===== src/rtl/oser8_tx_sched.sv =====
// Link sequencer in front of an OSER8: serializer reset, training burst, then
// round-robin packet arbitration of two requesters with idle fill.
module oser8_tx_sched #(
    parameter int         RST_CYCLES  = 8,
    parameter int         TRAIN_WORDS = 16,
    parameter logic [7:0] TRAIN_PAT   = 8'h6A,
    parameter logic [7:0] IDLE_WORD   = 8'h00,
    parameter logic [3:0] TX_OFF      = 4'hF
) (
    input  logic       PCLK,
    input  logic       RESET,
    input  logic       RETRAIN,
    input  logic       REQ0_VALID,
    input  logic [7:0] REQ0_DATA,
    input  logic       REQ0_LAST,
    input  logic       REQ1_VALID,
    input  logic [7:0] REQ1_DATA,
    input  logic       REQ1_LAST,
    output logic       REQ0_READY,
    output logic       REQ1_READY,
    output logic       SER_RESET,
    output logic [7:0] SER_D,
    output logic [3:0] SER_TX,
    output logic       LINK_UP,
    output logic [1:0] GRANT
);

    localparam int MAX_COUNT = (RST_CYCLES > TRAIN_WORDS) ? RST_CYCLES : TRAIN_WORDS;
    localparam int CW        = $clog2(MAX_COUNT + 1);
    localparam logic [CW-1:0] RST_LOAD   = CW'(RST_CYCLES);
    localparam logic [CW-1:0] TRAIN_LOAD = CW'(TRAIN_WORDS - 1);

    typedef enum logic [1:0] {
        ST_RST,
        ST_TRAIN,
        ST_IDLE,
        ST_DATA
    } state_t;

    state_t        state_q, state_d;
    logic [CW-1:0] cnt_q, cnt_d;
    logic          ptr_q, ptr_d;
    logic          owner_q, owner_d;
    logic          pending_q, pending_d;
    logic [1:0]    grant_q, grant_d;
    logic          serReset_q, serReset_d;
    logic [7:0]    serD_q, serD_d;
    logic [3:0]    serTx_q, serTx_d;
    logic          linkUp_q, linkUp_d;

    logic          pick1;
    logic          srcSel;
    logic          ready0, ready1;
    logic          accept;
    logic [7:0]    selData;
    logic          selLast;

    // Round-robin pick: the pointer names the favoured requester.
    assign pick1   = ptr_q ? (REQ1_VALID || !REQ0_VALID) : (!REQ0_VALID && REQ1_VALID);
    assign srcSel  = (state_q == ST_DATA) ? owner_q : pick1;
    assign selData = srcSel ? REQ1_DATA : REQ0_DATA;
    assign selLast = srcSel ? REQ1_LAST : REQ0_LAST;
    assign accept  = (REQ0_VALID && ready0) || (REQ1_VALID && ready1);

    always_comb begin
        state_d   = state_q;
        cnt_d     = cnt_q;
        ptr_d     = ptr_q;
        owner_d   = owner_q;
        pending_d = pending_q;
        grant_d   = grant_q;
        ready0    = 1'b0;
        ready1    = 1'b0;

        case (state_q)
            ST_RST: begin
                if (cnt_q == '0) begin
                    state_d = ST_TRAIN;
                    cnt_d   = TRAIN_LOAD;
                end else begin
                    cnt_d = cnt_q - CW'(1);
                end
            end
            ST_TRAIN: begin
                if (cnt_q == '0) begin
                    state_d = ST_IDLE;
                end else begin
                    cnt_d = cnt_q - CW'(1);
                end
            end
            ST_IDLE: begin
                // A retrain (fresh or deferred from a packet) wins over any new grant.
                if (RETRAIN || pending_q) begin
                    state_d   = ST_TRAIN;
                    cnt_d     = TRAIN_LOAD;
                    pending_d = 1'b0;
                end else if (REQ0_VALID || REQ1_VALID) begin
                    ready0 = !pick1;
                    ready1 = pick1;
                    if (!selLast) begin
                        state_d = ST_DATA;
                        owner_d = pick1;
                        grant_d = pick1 ? 2'b10 : 2'b01;
                    end else begin
                        ptr_d = !pick1;
                    end
                end
            end
            ST_DATA: begin
                ready0    = !owner_q && REQ0_VALID;
                ready1    = owner_q && REQ1_VALID;
                pending_d = pending_q || RETRAIN;
                if (accept && selLast) begin
                    state_d = ST_IDLE;
                    grant_d = 2'b00;
                    ptr_d   = !owner_q;
                end
            end
            default: begin
                state_d = ST_RST;
                cnt_d   = RST_LOAD;
            end
        endcase

        serReset_d = (state_d == ST_RST);
        serTx_d    = (state_d == ST_RST) ? TX_OFF : 4'h0;
        linkUp_d   = (state_d == ST_IDLE) || (state_d == ST_DATA);
        if (accept) begin
            serD_d = selData;
        end else if (state_d == ST_TRAIN) begin
            serD_d = TRAIN_PAT;
        end else begin
            serD_d = IDLE_WORD;
        end
    end

    // Reset aborts any packet and drops a deferred retrain.
    always_ff @(posedge PCLK) begin
        if (RESET) begin
            state_q    <= ST_RST;
            cnt_q      <= RST_LOAD;
            ptr_q      <= 1'b0;
            owner_q    <= 1'b0;
            pending_q  <= 1'b0;
            grant_q    <= 2'b00;
            serReset_q <= 1'b1;
            serD_q     <= IDLE_WORD;
            serTx_q    <= TX_OFF;
            linkUp_q   <= 1'b0;
        end else begin
            state_q    <= state_d;
            cnt_q      <= cnt_d;
            ptr_q      <= ptr_d;
            owner_q    <= owner_d;
            pending_q  <= pending_d;
            grant_q    <= grant_d;
            serReset_q <= serReset_d;
            serD_q     <= serD_d;
            serTx_q    <= serTx_d;
            linkUp_q   <= linkUp_d;
        end
    end

    assign REQ0_READY = ready0;
    assign REQ1_READY = ready1;
    assign SER_RESET  = serReset_q;
    assign SER_D      = serD_q;
    assign SER_TX     = serTx_q;
    assign LINK_UP    = linkUp_q;
    assign GRANT      = grant_q;

endmodule


===== config.mk =====
export PLATFORM = ihp-sg13g2
export DESIGN_NAME = oser8_tx_sched
export DESIGN_NICKNAME = d
export VERILOG_FILES = /design/src/rtl/oser8_tx_sched.sv
export SDC_FILE = /design/constraint.sdc
export NUM_CORES = 1
export LEC_CHECK = 0
export BUFFER_PORTS_ARGS = -buffer_cell sg13g2_buf_4
export CAP_MARGIN = 20
export CORE_MARGIN = 18
export CORE_UTILIZATION = 48
export DETAILED_ROUTE_END_ITERATION = 10
export HOLD_SLACK_MARGIN = 0.03
export PLACE_DENSITY = 0.78
export SYNTH_ARGS = -nofsm -noshare
export SYNTH_HDL_FRONTEND = slang
export SYNTH_SLANG_ARGS = --single-unit

===== constraint.sdc =====
create_clock -name PCLK -period 1.1 [get_ports PCLK]
set_clock_uncertainty 0.05 [all_clocks]
set_input_delay 0.165 -clock PCLK [delete_from_list [all_inputs] [get_ports PCLK]]
set_output_delay 0.165 -clock PCLK [all_outputs]
set_load 0.05 [all_outputs]

== After elaboration in Yosys (flattened, before gate mapping) ==
Cells that the tools add are included.

* Flip-flop bits (word level): 26
* Input bits: 23
* Word-level logic and storage cells: 87

* Add/subtract/negate cells: 1
* Eq/ne operators: 13
* Mux-type cells: 37
* Bitwise gates (word level): 2
* Reductions and logical operators: 24

{| class="wikitable"
|+ Operator list
! operator !! number
|-
| 2-to-1 mux 2 bit || 11
|-
| 2-to-1 mux 8 bit || 2
|-
| 2-to-1 mux 5 bit || 3
|-
| case mux 5 bit (3 select lines) || 1
|-
| 2-to-1 mux 1 bit || 12
|-
| inequality test 2 bit, second input constant || 6
|-
| AND reduction 5 bit || 2
|-
| equality test 2 bit, second input constant || 4
|-
| case mux 1 bit (2 select lines) || 4
|-
| case mux 2 bit (4 select lines) || 1
|-
| 2-to-1 mux 7 bit || 1
|-
| logical AND 1 bit || 6
|-
| logical NOT 5 bit || 1
|-
| logical OR 1 bit || 5
|-
| subtractor 5 x 1 -> 5 bit, second input constant || 1
|-
| equality test 2 x 1 -> 1 bit, second input constant || 2
|-
| logical NOT 2 bit || 2
|-
| 2-to-1 mux 4 bit || 1
|-
| case mux 2 bit (2 select lines) || 1
|-
| AND reduction 4 bit || 1
|-
| logical NOT 1 bit || 3
|-
| AND reduction 3 bit || 1
|-
| nonzero test 3 bit || 1
|-
| inequality test 2 x 1 -> 1 bit, second input constant || 1
|-
| 3 further kinds || 4
|}

== Depth between registers and ports, before layout ==
Gate-level depths: netlist of the first run.

* Depth in word-level cells: 15
* Mapped depth: 7
* Depth with buffers taken out: 5

== Worst setup path before layout of the first run ==
Ideal clock, no wire load.

* Kind: reg-to-output
* Start: reg state_q[1]
* End: out REQ1_READY
* Arrival time: 1.074 ns
* Data required time: 0.885 ns
* Slack: -0.189 ns
* Cell stages (with the launch flop): 6
* Buffers on the path: 1
* Path through: dfrbpq_1 and2_1 buf_2 and2_1 a21oi_1 nor2b_1

* Word-level cells in the longest chain between the ends: 2
* Elaborated cells between the ends (all ways): 3
* Classes of those cells: 2 x eq/ne; 1 x mux

{| class="wikitable"
|+ Ends and longest elaborated chain
! item !! RTL line !! text
|-
| start: declaration || 40 || <nowiki>state_t state_q, state_d;</nowiki>
|-
| start signal: assignment || 151 || <nowiki>state_q <= state_d;</nowiki>
|-
| equality test 2 bit || 75 || <nowiki>case (state_q)</nowiki>
|-
| case mux 1 bit (2 select lines) * || 75 ||
|-
| end: declaration || 20 || <nowiki>output logic REQ1_READY,</nowiki>
|}

Every way passes the cells marked *; elsewhere a longest branch is shown, timed or not.

== Worst setup path after layout of the first run ==
* Start: reg state_q[1]
* End: out REQ0_READY

* Word-level cells in the longest chain between the ends: 2
* Elaborated cells between the ends (all ways): 3
* Classes of those cells: 2 x eq/ne; 1 x mux

{| class="wikitable"
|+ Ends and longest elaborated chain
! item !! RTL line !! text
|-
| equality test 2 bit || 75 ||
|-
| case mux 1 bit (2 select lines) * || 75 ||
|-
| end: declaration || 19 || <nowiki>output logic REQ0_READY,</nowiki>
|}

Marked as above.

==> results.ini, run 1 <==
[routing]
dr.first_iter.drc_count = 96
routed_wl_um = 5190
wl_metal2_um = 2980
via_per_inst = 5.33
routed-wl-metal3_um = 2000
final_antenna_net_count = 0
metal4_wirelength_um = 210
wl_per_cell_um = 21.1
firstDrtPassIters = 4
vias = 1311
drc = 0

[sta]
drv_fanout = 0
layout_min_cycle_time_ns = 1.17
maxSlewHeadroom = 0.918
rsz0062_at_grt = true
period_share = 1.07
fmaxAchievable_ghz = 0.853
worst_slack_ns = -0.0729
hold_viol_final = 0
slew_violations = 0
whs_ns = 0.109
worst-slew-pin-transition_ns = 0.206
setup_viol = 15

[critical_path]
cpLargestDelayFamily = simple AND/OR/NAND/NOR gates
startpoint = state_q[1]
path_cells = nor2b_2 > buf_2 > and2_1 > a22oi_1 > nor2b_2 > buf_8
path_max_fanout = 4
worst_setup_path_end_kind = output port
start_kind = flip-flop
crit_arrival_ns = 0.96
crit_required_ns = 0.88
crit_buf_inv = 2
crit_path_max_incr_delay_ns = 0.21
worst-setup-path-type = flip-flop to output port
cp_slowest_cell = dfrbpq_2
r2r-start = state_q[1]
crit_top_cell = nor2b_2

[synth]
synth_cells = 148
synth_area_um2 = 2380
synth_top_area_frac = 0.432
yosys_warnings = 1
synth.distinct_cells = 34
synth.largest_area_cell = dfrbpq_1
synth_area_leaders = dfrbpq_1 (43%), and2_1 (4.6%), o21ai_1 (4.6%)
synth_seq_area_share = 0.432
ys_ff_latch = 21
avgSynthCellArea_um2 = 16.1

[grt]
antenna_found_initial = 0
gr-usage-all-layers = 0.0661
grt_pass1_vias = 1327
grt_overflow = 0
grt_pass1_wl_um = 8120
grt_max_degree = 9

[clocking]
insertion_delay_ns = 0.20
cts_htree_levels = 2
cts_tree = done
cts_sinks = 21
clockRootBuffer = buf_4
clk_pin_slew_worst_paths_ns = 0.05
numCtsBuffers = 5
cts_buffer_depth = 2

[pwr]
irDropWorstVdd_uv = 6150
power_density_nw_per_um2 = 515
power.leakage_uw = 0.106

[placement]
place_ws_ns = -0.0692
numPortBuffers = 40
hpwl_um = 4080
gp_congestion = 0.464

[status]
outcome = finished, violations left
violations = setup timing

[final_layout]
drive_gt1_frac = 0.329
fin_nets = 268
syn_to_final_growth_pct = 45.7
antenna_cells = 0

[floorplanning]
ios = 41
core_area_um2 = 4770
die_y_um = 106
n_tap_cell = 0
rows = 18
initial_core_util = 0.499
dieArea_um2 = 11300
die_w_um = 106

[worst_hold_path]
hp-class = input pin to flip-flop
min_from = RETRAIN

[job]
maxCapViolCount = 0

-- path summary, 6_finish.rpt --
| kind | slack (ns) | endpoint | depth (start not counted) |
|---|---|---|---|
| max | -0.07 | REQ0_READY | 6 |
| max reg2reg | -0.06 | ptr_q | 7 |
| min reg2reg | 0.25 | cnt_q[4] | 1 |
| min | 0.11 | pending_q | 3 |
-- layer usage --
layer,track usage,up-vias,part of all wire
Metal3,0.0988,47,0.39
Metal2,0.175,560,0.57
Metal4,0,0,0.040
Metal1,-,704,-
Metal5,0,-,0
-- flip-flops by register name, summed over array words and instances, names as in the netlist --
signal,count
GRANT,2
cnt_q,5
SER_TX,1
ptr_q,1
owner_q,1
pending_q,1
SER_D,8
state_q,2
-- where the power goes --
part           total [uW]  switching, uW  internal (uW)
Sequential           1090           15.3           1080
Clock                 357            181            176
Combinational         336            173            164
-- cell families (layout without fill, tap and decap cells) --
kind of cell,count (synthesis),in the layout,synth area share
compound gates,36,36,0.166
simple gates,61,61,0.240
flops,21,21,0.432
buf+inv,18,96,0.0739
xor+xnor,2,2,0.0122
mux,9,9,0.0724
other cells,1,21,0.00305
-- area by class of cell --
class | count | area [um^2]
clock buffers | 5 | 72.6
clock inverters | 3 | 16.3
repair buffers | 81 | 936
inverters | 7 | 38.1
multi-input cells | 108 | 1220
fillers | 226 | 1300
flip-flops and latches | 21 | 1030
tie cells | 21 | 152
-- metrics by stage --
| step | util | instances | total power (uW) | TNS (ns) | area [um^2] |
|---|---|---|---|---|---|
| finish | 0.727 | 246 | 1790 | -0.572 | 3470 |
| floorplan | - | 168 | 1300 | -0.293 | 2560 |
| detailed placement | 0.674 | 225 | 1420 | -0.232 | 3220 |
| CTS | 0.717 | 243 | 1780 | -0.209 | 3420 |
| global route | 0.727 | 246 | 1870 | -1.78 | 3470 |
| global placement | 0.674 | 225 | 1410 | -0.0627 | 3220 |
-- tightest hold or removal path: cells and delay by family --
family          cells  cell delay [ns]
compound gates      1             0.07
buf+inv             1             0.06
simple gates        1             0.04
-- cell usage in the layout (no fill, tap or decap), types with 3 or more instances in the layout --
cell	count
nor2b_1	3
and2_1	9
buf_4	44
a21o_1	7
dfrbpq_1	18
a22oi_1	3
nand2b_1	3
tiehi	21
nand2_1	7
a21oi_1	3
and2_2	3
nor2b_2	4
mux2_1	4
buf_1	30
buf_2	9
mux2_2	5
a221oi_1	7
nand3b_1	3
o21ai_1	12
buf_8	3
inv_1	10
or2_1	3
nor2_1	11
dfrbpq_2	3
a21oi_2	4
-- synth_stat cells (all sizes together) --
cell / count
or3: 2
a22oi: 3
nand3: 1
nand2b: 3
nor2b: 7
xor2: 1
buf: 11
o21ai: 12
or2: 3
nor3: 3
nand3b: 3
nor2: 13
nand2: 8
tiehi: 1
and2: 12
a21o: 7
xnor2: 1
a21oi: 7
inv: 7
nand4: 2
dfrbpq: 21
nor4: 2
mux2: 9
a221oi: 7
and3: 2
-- timing repair --
item                                   in CTS  in global routing
pin swaps                                   6                 10
hold buffers                                0                  0
gates resized for setup                    12                  8
endpoints found under the hold margin       0                  0
setup buffers                              10                  3
setup endpoints to repair                  10                 19
Note: power is estimated with default switching activity, not from simulation.
==> run 2: changes to the inputs <==
--- a/config.mk
+++ b/config.mk
@@ -5,13 +5,14 @@
 export SDC_FILE = /design/constraint.sdc
 export NUM_CORES = 1
 export LEC_CHECK = 0
+export ABC_AREA = 1
 export BUFFER_PORTS_ARGS = -buffer_cell sg13g2_buf_4
 export CAP_MARGIN = 20
 export CORE_MARGIN = 18
-export CORE_UTILIZATION = 48
+export CORE_UTILIZATION = 46
 export DETAILED_ROUTE_END_ITERATION = 10
 export HOLD_SLACK_MARGIN = 0.03
-export PLACE_DENSITY = 0.78
+export PLACE_DENSITY = 0.76
 export SYNTH_ARGS = -nofsm -noshare
 export SYNTH_HDL_FRONTEND = slang
 export SYNTH_SLANG_ARGS = --single-unit
==> run 2 against run 1 <==
  * The flow still finishes with violations (setup timing)
  * Combinational power decreased by 4%
  * Synthesized area decreased by 11%
  * Power decreased by 5.9%
  * First-iteration DRC count decreased by 2.1%
  * Die area decreased by 5.0%
  * Critical path type is now flip-flop to flip-flop
  * Synthesized cell count decreased by 2.0%
  * Register-to-register slack got worse by 0.04 ns
  * Critical path depth increased by 4
  * Worst hold slack got worse by 0.020 ns
==> results.ini, run 2 <==
[grt]
grt_pass1_vias = 1210  ; -8.8%
antenna_found_initial = 0  ; unchanged
gr-usage-all-layers = 0.0626  ; -0.00355
grt_overflow = 0  ; unchanged
grt_max_degree = 9  ; unchanged
grt_pass1_wl_um = 7220  ; -11%

[critical_path]
path_max_fanout = 4  ; unchanged
worst_setup_path_end_kind = flip-flop
cpLargestDelayFamily = simple AND/OR/NAND/NOR gates
crit_arrival_ns = 1.22  ; +0.26 ns
path_cells = inv_1 > nand2b_2 > nor2b_2 > nand2_1 > nand3_1 > nand2_2 > a21oi_2 > nand2_2 > nand3_1 > nand2_1
worst-setup-path-type = flip-flop to flip-flop
crit_path_max_incr_delay_ns = 0.20  ; about the same
crit_required_ns = 1.12  ; +0.24 ns
start_kind = flip-flop
crit_buf_inv = 1  ; -1
cp_slowest_cell = dfrbpq_2

[synth]
synth_most_common_cell = dfrbpq_1
synth_seq_area_share = 0.488  ; +0.0558
ys.flop_type = dfrbpq_1
yosys_warnings = 1  ; unchanged
synth_cells = 145  ; -2.0%
synth.largest_area_cell = dfrbpq_1
avgSynthCellArea_um2 = 14.5  ; -9.6%
ys_ff_latch = 21  ; unchanged
synth.distinct_cells = 25  ; -26%
synth_top_area_frac = 0.488  ; +0.0558
synth_area_um2 = 2110  ; -11%
netlist_top_cells_count = dfrbpq_1 (21), inv_1 (15), nand2_1 (14), nor2_1 (14), a21oi_1 (12)
synth_area_leaders = dfrbpq_1 (49%), a21oi_1 (5.2%), nand2_1 (4.8%)

[final_layout]
largest_reg_flops = 8  ; unchanged
antenna_cells = 0  ; unchanged
fin_nets = 274  ; +2.2%
final_common_cell = buf_1
multiInputGateArea_um2 = 1000  ; -18%
drive_gt1_frac = 0.429  ; +0.0993
final_cell_mix = buf_1 (39), buf_4 (38), tiehi (21)
fillers = 187  ; -17%
syn_to_final_growth_pct = 60.0
regArea_um2 = 1040  ; +0.53%

[sta]
drv_fanout = 0  ; unchanged
setup_viol = 11  ; -4
maxSlewHeadroom = 0.894  ; -0.0237
fmaxAchievable_ghz = 0.837  ; -1.9%
slew_violations = 0  ; unchanged
worst-slew-pin-transition_ns = 0.266  ; +0.0594 ns
hold_viol_final = 0  ; unchanged
worst_slack_ns = -0.0954  ; -0.0225 ns
period_share = 1.09  ; +0.0205
rsz0062_at_grt = true
layout_min_cycle_time_ns = 1.20  ; +0.0225 ns

[routing]
drc = 0  ; unchanged
routed_wl_um = 4670  ; -10%
firstDrtPassIters = 4  ; unchanged
dr.first_iter.drc_count = 94  ; -2.1%
final_antenna_net_count = 0  ; unchanged
wl_per_cell_um = 18.5  ; -12%
vias = 1205  ; -8.1%
via_per_inst = 4.78  ; -10%

[floorplanning]
core_area_um2 = 4320  ; -9.4%
die_y_um = 104  ; -2.6%
initial_core_util = 0.488  ; -0.0110
ios = 41  ; unchanged
dieArea_um2 = 10800  ; -5.0%
die_w_um = 104  ; -2.6%
n_tap_cell = 0  ; unchanged
rows = 17  ; -1

[clocking]
cts_htree_levels = 2  ; unchanged
clockRootBuffer = buf_2
numCtsBuffers = 5  ; unchanged
cts_buffer_depth = 2  ; unchanged
clk_pin_slew_worst_paths_ns = 0.07  ; +0.02 ns
cts_sinks = 21  ; unchanged
cts_tree = done
insertion_delay_ns = 0.20  ; about the same

[job]
maxCapViolCount = 0  ; unchanged

[placement]
gp_congestion = 0.489  ; +5.3%
hpwl_um = 3520  ; -14%
numPortBuffers = 40  ; unchanged
place_ws_ns = -0.105  ; -0.0356 ns

[pwr]
power.leakage_uw = 0.0875  ; -17%
irDropWorstVdd_uv = 3430  ; -44%
power_uw = 1680  ; -5.9%
power_density_nw_per_um2 = 498  ; -3.3%

[status]
violations = setup timing
outcome = finished, violations left

[worst_hold_path]
hp-class = input pin to flip-flop

-- run 2: cell types whose count changed in the layout (fill, tap and decap cells not counted), sizes merged, moves of 4 or more --
cell	before	now
a21o	7	0
a21oi	7	13
a221oi	7	1
and2	12	1
buf	86	90
inv	10	23
mux2	9	0
nand2	8	23
nand2b	3	9
nand3	1	10
nor2	13	18
o21ai	12	8
-- run 2: metal layers --
metal | track usage | vias to the layer above | share of wire | wire [um]
Metal1 | - | 673 | - | -
Metal4 | 0.00366 | 0 | 0.051 | 237
Metal3 | 0.0889 | 47 | 0.36 | 1660
Metal5 | 0 | - | 0 | 0
Metal2 | 0.169 | 485 | 0.59 | 2770
-- run 2: power by group --
group          internal [uW]  switching (uW)
registers               1080            17.5
logic                    147             174
clock network           99.1             167
-- run 2: cell type report --
cell class              count  area share
flip-flops and latches     21       0.308
multi-input cells          97       0.296
repair buffers             85       0.286
inverters                  20      0.0457
tie cells                  21      0.0452
clock buffers               5      0.0134
clock inverters             3     0.00484
-- run 2: per-stage QoR --
stage          hold slack (ns)  utilization  area (um^2)  TNS (ns)  std cells
2_1_floorplan            0.180            -         2270    -0.126        165
3_3_place_gp             0.228        0.703         3040    -0.393        226
3_5_place_dp             0.232        0.703         3040    -0.842        226
4_1_cts                 0.0712        0.753         3250    -0.207        246
5_1_grt                 0.0667        0.781         3370     -2.68        252
6_report                0.0893        0.781         3370    -0.510        252
-- run 2: final timing paths --
kind                            startpoint       end  slack, ns  depth (start not counted)
worst min register to register    cnt_q[4]  cnt_q[4]       0.27                          2
worst max register to register       ptr_q  SER_D[3]       -0.1                         10
worst min-delay path                 RESET  cnt_q[2]       0.09                          2
worst max-delay path                 ptr_q  SER_D[3]       -0.1                         10
-- run 2: what timing repair did --
action,CTS,global route
setup buffers,14,10
hold buffers,0,0
resized for setup,19,20
setup endpoints to repair,16,21
pin swaps,11,13
hold endpoints to repair,0,0
-- run 2: cell families (layout without fill, tap and decap cells) --
family / Yosys count / in the layout / share of synthesized area
buffers and inverters: 26 / 113 / 0.0852
flip-flops: 21 / 21 / 0.488
AND/OR/NAND/NOR: 74 / 74 / 0.318
other: 1 / 21 / 0.00344
AO/OA/AOI/OAI: 23 / 23 / 0.105
-- run 2: worst register-to-register path, stage by stage (launching register included) --
cell,delay [ns]
dfrbpq_2,0.20
inv_1,0.06
nand2b_2,0.06
nor2b_2,0.09
nand2_1,0.04
nand3_1,0.16
nand2_2,0.08
a21oi_2,0.08
nand2_2,0.04
nand3_1,0.12
nand2_1,0.07
==> run 3: changes to the inputs <==
--- a/config.mk
+++ b/config.mk
@@ -8,11 +8,11 @@
 export ABC_AREA = 1
 export BUFFER_PORTS_ARGS = -buffer_cell sg13g2_buf_4
 export CAP_MARGIN = 20
+export CORE_ASPECT_RATIO = 1.5
 export CORE_MARGIN = 18
-export CORE_UTILIZATION = 46
+export CORE_UTILIZATION = 33
 export DETAILED_ROUTE_END_ITERATION = 10
 export HOLD_SLACK_MARGIN = 0.03
-export PLACE_DENSITY = 0.76
 export SYNTH_ARGS = -nofsm -noshare
 export SYNTH_HDL_FRONTEND = slang
 export SYNTH_SLANG_ARGS = --single-unit
==> run 3 against run 2 <==
  * The run still ends with setup timing unresolved
  * Worst hold slack improved by 0.0032 ns
  * Core utilization fell by 22 points
  * Power rose by 5.5%
  * Clock-buffer cell count did not move
  * Design area rose by 1.5%
  * Critical endpoint is now SER_TX[2]
  * Largest cell class unchanged
==> results.ini, run 3 (same netlist as run 2, synthesis figures left out) <==
[status]
outcome = finished, violations left
violations = setup timing

[floorplanning]
die_y_um = 134  ; +29%
rows = 25  ; +8
die_w_um = 101  ; -2.4%
core_area_um2 = 6120  ; +42%
dieArea_um2 = 13600  ; +26%
n_tap_cell = 0  ; unchanged
initial_core_util = 0.344  ; -0.144
ios = 41  ; unchanged

[worst_hold_path]
whs_endpoint = cnt_q[2]
min_from = RESET
hp-class = input pin to flip-flop
whs_path_depth = 2  ; unchanged

[sta]
setup_viol = 22  ; +11
whs_ns = 0.0925  ; +0.00320 ns
fmaxAchievable_ghz = 0.848  ; +1.3%
drv_fanout = 0  ; unchanged
maxSlewHeadroom = 0.900  ; +0.00640
period_share = 1.07  ; -0.0143
rsz0062_at_grt = true
worst_slack_ns = -0.0796  ; +0.0157 ns
finalSetupTns_ns = -0.981  ; -0.471 ns
worst-slew-pin-transition_ns = 0.250  ; -0.0160 ns
layout_min_cycle_time_ns = 1.18  ; -0.0157 ns
slew_violations = 0  ; unchanged
hold_viol_final = 0  ; unchanged

[critical_path]
reg2regPathDepth = 11  ; +1
startpoint = ptr_q
crit_arrival_ns = 1.21  ; about the same
path_max_fanout = 2  ; -2
crit_required_ns = 1.13  ; about the same
worst_setup_path_end_kind = flip-flop
r2r-end = SER_TX[2]
rrSetupSlack_ns = -0.08  ; +0.02 ns
start_kind = flip-flop
worst-setup-path-type = flip-flop to flip-flop
r2r-start = ptr_q

[job]
maxCapViolCount = 0  ; unchanged

[clocking]
cts_buffer_depth = 2  ; unchanged
numCtsBuffers = 5  ; unchanged
cts_tree = done
clk_pin_slew_worst_paths_ns = 0.05  ; -0.02 ns
cts_sinks = 21  ; unchanged
cts_htree_levels = 2  ; unchanged
insertion_delay_ns = 0.19  ; about the same
clockRootBuffer = buf_4
cts_hold_buf = 0  ; unchanged

[final_layout]
largest_reg_flops = 8  ; unchanged
fillers = 372  ; +99%
final_cell_mix = buf_4 (44), buf_1 (42), tiehi (21)
final_common_cell = buf_4
antenna_cells = 0  ; unchanged
drive_gt1_frac = 0.435  ; +0.00672
syn_to_final_growth_pct = 62.3
fin_nets = 277  ; +1.1%

[pwr]
irDropWorstVdd_uv = 7280  ; +110%
power.leakage_uw = 0.188  ; +110%
power_density_nw_per_um2 = 518  ; +4.0%

[placement]
numPortBuffers = 40  ; unchanged
hpwl_um = 3570  ; +1.3%
gp_congestion = 0.522  ; +6.8%

[routing]
firstDrtPassIters = 4  ; unchanged
drc = 0  ; unchanged
dr.first_iter.drc_count = 91  ; -3.2%
vias = 1171  ; -2.8%
wl_per_cell_um = 18.2  ; -1.7%
final_antenna_net_count = 0  ; unchanged
via_per_inst = 4.59  ; -4.0%
routed_wl_um = 4640  ; -0.56%

[grt]
grt_pass1_wl_um = 7320  ; +1.4%
grt_overflow = 0  ; unchanged
antenna_found_initial = 0  ; unchanged
gr-usage-all-layers = 0.0501  ; -0.0125
grt_max_degree = 9  ; unchanged
grt_pass1_vias = 1224  ; +1.2%

==> run 3: cell types whose count changed in the layout (fill, tap and decap cells not counted), sizes merged <==
cell / before / now
buf: 90 / 93
==> run 3: per-layer routing <==
| metal | track usage | wire length [um] | up-vias |
|---|---|---|---|
| Metal1 | - | - | 674 |
| Metal2 | 0.151 | 2920 | 484 |
| Metal3 | 0.0636 | 1650 | 13 |
| Metal4 | 0 | 75 | 0 |
| Metal5 | 0 | 0 | - |
==> run 3: layout make-up <==
| cell class | count | area [um^2] | share of cell area |
|---|---|---|---|
| multi-input cells | 97 | 998 | 0.292 |
| repair buffers | 88 | 985 | 0.288 |
| flip-flops and latches | 21 | 1040 | 0.304 |
| clock buffers | 5 | 72.6 | 0.0212 |
| inverters | 20 | 158 | 0.0461 |
| tie cells | 21 | 152 | 0.0445 |
| clock inverters | 3 | 16.3 | 0.00477 |
==> run 3: metrics by stage <==
step                std cells   util  setup WS [ns]  power [uW]  area, um^2
global route              255  0.559         -0.224        1850        3420
detailed placement        237  0.503         -0.127        1410        3080
global placement          237  0.503         -0.135        1400        3080
floorplan                 165      -        -0.0316        1280        2270
finish                    255  0.559        -0.0796        1770        3420
CTS                       250  0.540        -0.0765        1780        3310
==> run 3: worst max-delay path by stage <==
stage           endpoint  slack [ns]
6_report       SER_TX[2]       -0.08
5_1_grt         SER_D[1]       -0.22
4_1_cts         SER_D[1]       -0.08
3_5_place_dp    SER_D[0]       -0.13
3_3_place_gp    SER_D[0]       -0.14
2_1_floorplan   SER_D[1]       -0.03
==> run 3: report_power, final <==
group / switching, uW / internal [uW]
registers: 17.5 / 1080
logic: 171 / 146
clock network: 180 / 176
==> run 3: what timing repair did <==
item	CTS	global route
resized for setup	30	15
pin swaps	10	13
setup buffers	6	6
setup endpoints to repair	19	21
hold endpoints to repair	0	0
==> run 3: worst max-delay path, stage by stage (launching register included) <==
cell,delay [ns]
dfrbpq_2,0.20
nand2_2,0.05
nand2_2,0.04
nand3_1,0.13
nand3_1,0.10
nand3_1,0.10
nand2_1,0.06
nand2_2,0.06
buf_1,0.08
buf_2,0.07
a21oi_2,0.07
nor2_2,0.04
